==> src/rtl/max7219_refresh_scheduler_pkg.sv <==
// max7219_pkg: MAX7219 register map, configuration ROM and scheduler types.
package max7219_pkg;
    localparam logic [3:0] A_NOOP       = 4'h0;
    localparam logic [3:0] A_DIGIT0     = 4'h1;
    localparam logic [3:0] A_DIGIT1     = 4'h2;
    localparam logic [3:0] A_DIGIT2     = 4'h3;
    localparam logic [3:0] A_DIGIT3     = 4'h4;
    localparam logic [3:0] A_DIGIT4     = 4'h5;
    localparam logic [3:0] A_DIGIT5     = 4'h6;
    localparam logic [3:0] A_DIGIT6     = 4'h7;
    localparam logic [3:0] A_DIGIT7     = 4'h8;
    localparam logic [3:0] A_DECODE     = 4'h9;
    localparam logic [3:0] A_INTENSITY  = 4'hA;
    localparam logic [3:0] A_SCAN_LIMIT = 4'hB;
    localparam logic [3:0] A_SHUTDOWN   = 4'hC;
    localparam logic [3:0] A_TEST       = 4'hF;

    localparam int CFG_LEN = 6;
    localparam logic [0:CFG_LEN-1][11:0] CFG_ROM = {
        {A_SHUTDOWN,   8'h00},
        {A_TEST,       8'h00},
        {A_DECODE,     8'h00},
        {A_SCAN_LIMIT, 8'h07},
        {A_INTENSITY,  8'h00},
        {A_SHUTDOWN,   8'h01}
    };

    typedef enum logic [2:0] {S_POWERUP, S_CFG, S_FRAME, S_INT, S_ROW, S_GAP} state_t;
    typedef enum logic [1:0] {K_CFG, K_INT, K_ROW} word_kind_t;

    // One device's slot of a chain word; broadcasts replicate it across every device.
    function automatic logic [15:0] cmd_word(input logic [3:0] addr, input logic [7:0] data);
        return {4'h0, addr, data};
    endfunction
endpackage

==> src/rtl/max7219_refresh_scheduler_if.sv <==
// max7219_tx_if: valid/ready chain-word handshake between scheduler and SPI serializer.
interface max7219_tx_if #(parameter int W = 320);
    logic         tx_valid;
    logic [W-1:0] tx_data;
    logic         tx_ready;
    modport master (output tx_valid, output tx_data, input tx_ready);
    modport slave  (input tx_valid, input tx_data, output tx_ready);
endinterface

==> src/rtl/max7219_refresh_scheduler_word_builder.sv <==
// max7219_word_builder: maps (kind, index, snapshot, intensity) to a full chain word.
module max7219_word_builder
    import max7219_pkg::*;
#(
    parameter int NUM_DEVICES = 20
) (
    input  word_kind_t                          i_Kind,
    input  logic [2:0]                          i_Index,
    input  logic [0:7][NUM_DEVICES-1:0][7:0]    i_Snapshot,
    input  logic [3:0]                          i_Intensity,
    output logic [NUM_DEVICES*16-1:0]           o_Word
);
    logic [11:0] w_Entry;

    always_comb begin
        w_Entry = (i_Kind == K_CFG && CFG_ROM[i_Index][11:8] != A_INTENSITY) ?
                  CFG_ROM[i_Index] : {A_INTENSITY, 4'h0, i_Intensity};
        o_Word = {NUM_DEVICES{cmd_word(w_Entry[11:8], w_Entry[7:0])}};
        if (i_Kind == K_ROW)
            for (int d = 0; d < NUM_DEVICES; d++)
                o_Word[d*16 +: 16] = cmd_word(A_DIGIT0 + 4'(i_Index), i_Snapshot[i_Index][d]);
    end
endmodule

==> src/rtl/max7219_refresh_scheduler.sv <==
// max7219_refresh_scheduler: configures a MAX7219 chain, then streams snapshot rows frame after frame.
// Define MAX7219_PERIODIC_REINIT_EN to re-broadcast the configuration every REINIT_FRAMES frames.
module max7219_refresh_scheduler
    import max7219_pkg::*;
#(
    parameter int         NUM_DEVICES          = 20,
    parameter int         POWERUP_DELAY_CLOCKS = 1200,
    parameter int         REFRESH_DELAY_CLOCKS = 1200,
    parameter logic [3:0] INIT_INTENSITY       = 4'h8
`ifdef MAX7219_PERIODIC_REINIT_EN
    , parameter int       REINIT_FRAMES        = 64
`endif
) (
    input  logic                             i_Clk,
    input  logic                             i_Rst_n,
    input  logic [0:7][NUM_DEVICES-1:0][7:0] i_Pixels,
    input  logic [3:0]                       i_Intensity,
    input  logic                             i_Intensity_Update,
    input  logic                             i_Reinit,
    max7219_tx_if.master                     tx,
    output logic                             o_Configured,
    output logic                             o_Frame_Done
);
    localparam int PU_CLKS = POWERUP_DELAY_CLOCKS > 1 ? POWERUP_DELAY_CLOCKS : 1;
    localparam int RF_CLKS = REFRESH_DELAY_CLOCKS > 1 ? REFRESH_DELAY_CLOCKS : 1;
    localparam int CNT_MAX = PU_CLKS > RF_CLKS ? PU_CLKS : RF_CLKS;
    localparam int CNT_W   = $clog2(CNT_MAX > 2 ? CNT_MAX : 2);

    state_t                           r_State;
    logic [CNT_W-1:0]                 r_Cnt;
    logic [2:0]                       r_Idx;
    logic [0:7][NUM_DEVICES-1:0][7:0] r_Snap;
    logic [3:0]                       r_Int_Val;
    logic                             r_Int_Pend;
    logic                             r_Reinit_Pend;
    logic                             r_Tx_Valid;
    logic [NUM_DEVICES*16-1:0]        r_Tx_Data;
    logic [NUM_DEVICES*16-1:0]        w_Word;
    word_kind_t                       w_Kind;
    logic                             w_Accept;
    logic                             w_Row7_Accept;
    logic                             w_Auto_Reinit;

    assign tx.tx_valid   = r_Tx_Valid;
    assign tx.tx_data    = r_Tx_Data;
    assign w_Accept      = r_Tx_Valid && tx.tx_ready;
    assign w_Row7_Accept = w_Accept && r_State == S_ROW && r_Idx == 3'd7;
    assign w_Kind        = r_State == S_ROW ? K_ROW : r_State == S_INT ? K_INT : K_CFG;

    max7219_word_builder #(.NUM_DEVICES(NUM_DEVICES)) u_builder (
        .i_Kind      (w_Kind),
        .i_Index     (r_Idx),
        .i_Snapshot  (r_Snap),
        .i_Intensity (r_Int_Val),
        .o_Word      (w_Word)
    );

`ifdef MAX7219_PERIODIC_REINIT_EN
    localparam int FC_W = $clog2(REINIT_FRAMES > 2 ? REINIT_FRAMES : 2);
    logic [FC_W-1:0] r_Frame_Cnt;
    assign w_Auto_Reinit = w_Row7_Accept && r_Frame_Cnt == FC_W'(REINIT_FRAMES - 1);
    always_ff @(posedge i_Clk or negedge i_Rst_n)
        if (!i_Rst_n)
            r_Frame_Cnt <= '0;
        else if (w_Row7_Accept)
            r_Frame_Cnt <= w_Auto_Reinit ? '0 : r_Frame_Cnt + 1'b1;
`else
    assign w_Auto_Reinit = 1'b0;
`endif

    always_ff @(posedge i_Clk or negedge i_Rst_n)
        if (!i_Rst_n) begin
            r_State       <= S_POWERUP;
            r_Cnt         <= '0;
            r_Idx         <= '0;
            r_Snap        <= '0;
            r_Int_Val     <= INIT_INTENSITY;
            r_Int_Pend    <= 1'b0;
            r_Reinit_Pend <= 1'b0;
            r_Tx_Valid    <= 1'b0;
            r_Tx_Data     <= '0;
            o_Configured  <= 1'b0;
            o_Frame_Done  <= 1'b0;
        end else begin
            o_Frame_Done <= 1'b0;
            case (r_State)
                S_POWERUP: begin
                    r_Cnt <= r_Cnt + 1'b1;
                    if (r_Cnt == CNT_W'(PU_CLKS - 1)) begin
                        r_Cnt   <= '0;
                        r_Idx   <= '0;
                        r_State <= S_CFG;
                    end
                end
                S_GAP: begin
                    r_Cnt <= r_Cnt + 1'b1;
                    if (r_Cnt == CNT_W'(RF_CLKS - 1)) begin
                        r_Cnt   <= '0;
                        r_State <= S_FRAME;
                    end
                end
                S_FRAME: begin
                    r_Snap <= i_Pixels;
                    r_Idx  <= '0;
                    if (r_Reinit_Pend) begin
                        r_Reinit_Pend <= 1'b0;
                        o_Configured  <= 1'b0;
                        r_State       <= S_CFG;
                    end else if (r_Int_Pend) begin
                        r_Int_Pend <= 1'b0;
                        r_State    <= S_INT;
                    end else
                        r_State <= S_ROW;
                end
                default: begin
                    if (!r_Tx_Valid) begin
                        r_Tx_Valid <= 1'b1;
                        r_Tx_Data  <= w_Word;
                        // A config pass carries the latest intensity, so it consumes any pending update.
                        if (r_State == S_CFG && CFG_ROM[r_Idx][11:8] == A_INTENSITY)
                            r_Int_Pend <= 1'b0;
                    end else if (tx.tx_ready) begin
                        r_Tx_Valid <= 1'b0;
                        r_Idx      <= r_State == S_INT ? 3'd0 : r_Idx + 3'd1;
                        if (r_State == S_INT)
                            r_State <= S_ROW;
                        if (r_State == S_CFG && r_Idx == 3'(CFG_LEN - 1)) begin
                            o_Configured <= 1'b1;
                            r_State      <= S_FRAME;
                        end
                        if (w_Row7_Accept) begin
                            o_Frame_Done <= 1'b1;
                            r_State      <= S_GAP;
                        end
                    end
                end
            endcase
            // Requests are applied last so a same-cycle set beats any clear above.
            if (i_Intensity_Update) begin
                r_Int_Pend <= 1'b1;
                r_Int_Val  <= i_Intensity;
            end
            if (i_Reinit || w_Auto_Reinit)
                r_Reinit_Pend <= 1'b1;
        end
endmodule
==> src/flat_wrapper.sv <==
// flat-port wrapper written by rule: the top's interface ports become plain ports
module max7219_refresh_scheduler_flat import max7219_pkg::*;
#(
    parameter int         NUM_DEVICES          = 20,
    parameter int         POWERUP_DELAY_CLOCKS = 1200,
    parameter int         REFRESH_DELAY_CLOCKS = 1200,
    parameter logic [3:0] INIT_INTENSITY       = 4'h8

)
  (i_Clk, i_Rst_n, i_Pixels, i_Intensity, i_Intensity_Update, i_Reinit, o_Configured, o_Frame_Done, tx_tx_valid, tx_tx_data, tx_tx_ready);
  max7219_tx_if tx_i ();
  input  logic i_Clk;
  input  logic i_Rst_n;
  input  logic [0:7][NUM_DEVICES-1:0][7:0] i_Pixels;
  input  logic [3:0] i_Intensity;
  input  logic i_Intensity_Update;
  input  logic i_Reinit;
  output logic o_Configured;
  output logic o_Frame_Done;
  output wire logic [$bits(tx_i.tx_valid)-1:0] tx_tx_valid;
  output wire logic [$bits(tx_i.tx_data)-1:0] tx_tx_data;
  input wire logic [$bits(tx_i.tx_ready)-1:0] tx_tx_ready;
  assign tx_tx_valid = tx_i.tx_valid;
  assign tx_tx_data = tx_i.tx_data;
  assign tx_i.tx_ready = tx_tx_ready;
  max7219_refresh_scheduler #(.NUM_DEVICES(NUM_DEVICES), .POWERUP_DELAY_CLOCKS(POWERUP_DELAY_CLOCKS), .REFRESH_DELAY_CLOCKS(REFRESH_DELAY_CLOCKS), .INIT_INTENSITY(INIT_INTENSITY)) u_core (.i_Clk(i_Clk), .i_Rst_n(i_Rst_n), .i_Pixels(i_Pixels), .i_Intensity(i_Intensity), .i_Intensity_Update(i_Intensity_Update), .i_Reinit(i_Reinit), .tx(tx_i), .o_Configured(o_Configured), .o_Frame_Done(o_Frame_Done));
endmodule
==> config.mk <==
export PLATFORM = ihp-sg13g2
export DESIGN_NAME = max7219_refresh_scheduler_flat
export DESIGN_NICKNAME = d
export VERILOG_FILES = /design/src/rtl/max7219_refresh_scheduler_pkg.sv /design/src/rtl/max7219_refresh_scheduler_if.sv /design/src/rtl/max7219_refresh_scheduler_word_builder.sv /design/src/rtl/max7219_refresh_scheduler.sv /design/src/flat_wrapper.sv
export SDC_FILE = /design/constraint.sdc
export NUM_CORES = 2
export LEC_CHECK = 0
export BUFFER_PORTS_ARGS = -buffer_cell sg13g2_buf_2
export CORE_ASPECT_RATIO = 1.75
export CORE_MARGIN = 20
export CORE_UTILIZATION = 55
export DETAILED_ROUTE_END_ITERATION = 7
export GPL_TIMING_DRIVEN = 0
export HOLD_SLACK_MARGIN = 0.02
export PLACE_DENSITY = 0.81
export SYNTH_ARGS = -nofsm -noshare
export SYNTH_HDL_FRONTEND = slang
export SYNTH_HIERARCHICAL = 1
export SYNTH_SLANG_ARGS = --single-unit
==> constraint.sdc <==
create_clock -name i_Clk -period 3.1 [get_ports i_Clk]
set_clock_uncertainty 0.05 [all_clocks]
set_input_delay 0 -clock i_Clk [delete_from_list [all_inputs] [get_ports i_Clk]]
set_output_delay 0 -clock i_Clk [all_outputs]
set_load 0.01 [all_outputs]
==> impl_metrics.tcl <==
set metrics [dict create \
    worstPathMaxFanout 8 \
    slew_violations 0 \
    synth.distinct_cells 35 \
    dp_cells 7256 \
    hp-class "in -> reg" \
    coreArea_mm2 0.242 \
    ff_latch_area_mm2 0.0797 \
    grt-ovfl-total 0 \
    ios 1612 \
    cts_tree "built" \
    avgSynthCellArea_um2 27.0 \
    nets 11300 \
    vias 88600 \
    grt_usage_pct 24.7 \
    synth_seq_cells 1626 \
    finalCoreUtilization_pct 85.5 \
    cts_root_buf "buf_16" \
    path_class "reg -> reg" \
    report.power.total_uw 74000 \
    rows 172 \
    viasPerCell 8.80 \
    dr.first_iter.drc_count 16800 \
    antenna_found_initial 19 \
    multiInputGateArea_mm2 0.0479 \
    hold_viol 0 \
    p_per_area_mw_per_mm2 358 \
    die_width_um 413 \
    setup_viol 15 \
    arrival_ns 3.53 \
    fin_crit_sh_pct 106 \
    wl_per_cell_um 76.8 \
    status "finished with violations" \
    synth_cells 4965 \
    fanout_violations 4 \
    drt_first_pass_iters 7 \
    worst-slew-pin-transition_ns 0.915 \
    grt_pass1_wl_um 748000 \
    drt_wl_total_um 773000 \
    drive_gt1_share_pct 22.3 \
    clkTransAtPathRegs_ns 0.03 \
    io_buffers 1610 \
    syn_area_mm2 0.134 \
    die_y_um 693 \
    finalWorstSetupSlack_ns -0.190 \
    crit_required_ns 3.34 \
    p_leak_uw 5.09 \
    start_kind "flop" \
    drcViolationCount 0 \
    cts_buffer_depth 4 \
    dieArea_mm2 0.286 \
    clock_sinks 1626 \
    relSlewSlack_pct 63.5 \
    yosysWarnings 5 \
    maxCapViolations 0 \
    start_util_pct 55.3 \
    dp_hpwl_um 379000 \
    nFillCells 5121 \
    postCtsSetupRepairBufs 0 \
    violations "max-fanout violations, negative setup slack" \
    clock.fmax_mhz 304 \
    drtAntennaViolNets 0 \
    final_cells 10100 \
    synth-main-ff-cell "dfrbpq_1" \
    tapCellCount 0 \
    syn_to_final_growth_pct 54.5 \
    synth_seq_area_share_pct 59.5 \
    post-route-min-period_ns 3.29 \
    htree_num_levels 5 \
    vdd_drop_max_v 0.00888 \
    cts_made_buffers 253 \
    cp-end-kind "flop" \
    grt_max_degree 17 \
    grt_pass1_vias 67000 \
    worstSkewPairLatency_ns 0.46 \
    holdWs_ns 0.134 \
    place_congestion 0.691 \
]
report_power, final:
| group | internal, uW | switching, uW |
|---|---|---|
| Sequential | 31000 | 1770 |
| Combinational | 8900 | 11700 |
| Clock | 12500 | 8200 |
| Total | 52400 | 21600 |
kinds of logic (layout without fill, tap and decap cells):
kind of cell | after synthesis | after routing | synth area share (%)
mux | 1940 | 1940 | 29.8
flops | 1626 | 1626 | 59.5
simple gates | 545 | 545 | 3.45
buf+inv | 539 | 5538 | 4.81
compound gates | 305 | 305 | 2.33
xor+xnor | 9 | 9 | 0.0975
other cells | 1 | 106 | 0.00542
registers in the layout, indices dropped and copies added (netlist names):
signal and cells:
u_core/r_Int_Pend 1, u_core/tx.tx_valid 1, u_core/tx.tx_data 320, u_core/o_Frame_Done 1, u_core/o_Configured 1, u_core/r_State 3
u_core/r_Reinit_Pend 1, u_core/r_Idx 3, u_core/r_Cnt 11, u_core/r_Int_Val 4, u_core/r_Snap 1280
metal layers:
| layer | vias to the layer above | global-route usage, % | wire length, um |
|---|---|---|---|
| Metal1 | 29500 | - | - |
| Metal2 | 42600 | 56.3 | 275000 |
| Metal3 | 14300 | 35.8 | 284000 |
| Metal4 | 2175 | 8.60 | 197000 |
| Metal5 | - | 0.891 | 16900 |
final cells by class:
type / count / share of cell area (%)
Tie cell: 80 / 0.281
Inverter: 12 / 0.0316
Timing Repair Buffer: 4733 / 29.1
Multi-Input combinational cell: 2799 / 23.1
Clock buffer: 266 / 5.83
Antenna cell: 26 / 0.0684
Sequential cell: 1626 / 38.5
Buffer: 527 / 3.08
critical path, cell delays in order, from the launching register on:
cell and delay, ns:
dfrbpq_1 0.19, buf_8 0.08, buf_1 0.16, buf_8 0.13
buf_2 0.21, buf_8 0.15, buf_4 0.18, buf_2 0.21
buf_2 0.25, inv_1 0.07, a21oi_1 0.08, a221oi_1 0.42
buf_8 0.24, buf_4 0.22, buf_1 0.21, mux2_1 0.24
layout by cell type, fill, tap and decap left out, types with 53 or more instances in the layout:
cell type / synthesis / layout
mux2_1: 1700 / 1700
mux4_1: 240 / 240
buf_4: 185 / 189
o21ai_1: 132 / 132
or2_1: 53 / 53
buf_16: 2 / 268
buf_8: 59 / 60
buf_1: 187 / 771
a21oi_1: 90 / 90
nand2b_1: 182 / 181
dfrbpq_1: 1626 / 1626
buf_2: 94 / 1716
tielo: 1 / 80
nor2_1: 119 / 119
nand2_1: 101 / 101
dlygate4sd3_1: 0 / 2522
nor3_1: 54 / 54
Yosys cell counts (54+ instances only):
cell type,count,area [um2]
nand2b_1,182,1650
nor3_1,54,490
dfrbpq_1,1626,79700
nor2_1,119,864
mux2_1,1700,30800
mux4_1,240,9140
buf_2,94,853
o21ai_1,132,1200
buf_1,187,1360
a21oi_1,90,816
buf_8,59,1390
buf_4,185,2690
nand2_1,101,733
path summary, 6_finish.rpt:
kind	from	endpoint	cells past startpoint	slack, ns
max reg2reg	u_core/r_Idx[1]	u_core/tx.tx_data[106]	15	-0.19
max	u_core/r_Idx[1]	u_core/tx.tx_data[106]	15	-0.19
min reg2reg	u_core/r_Cnt[1]	u_core/r_Cnt[1]	1	0.24
min	i_Pixels[761]	u_core/r_Snap[761]	3	0.13
min in group asynchronous	i_Rst_n	u_core/tx.tx_data[55]	4	0.63
max in group asynchronous	i_Rst_n	u_core/r_Snap[1087]	9	0.76
per-stage QoR:
| step | instance area [um2] | worst slack, ns | TNS (ns) |
|---|---|---|---|
| 2_1_floorplan | 135000 | 1.42 | 0 |
| 3_3_place_gp | 149000 | -16.94 | - |
| 3_5_place_dp | 154000 | -1.17 | -33.85 |
| 4_1_cts | 190000 | 0.0377 | 0 |
| 5_1_grt | 207000 | -0.131 | -0.296 |
| 6_report | 207000 | -0.190 | -0.910 |
repair_timing:
action	in CTS	in global routing
endpoints found under the hold margin	1294	542
hold buffers	1506	1016
resized for setup	19	5
pin swaps	1	0
endpoints found under the setup margin	79	34
No activity file was read; power rests on OpenSTA's default activity.
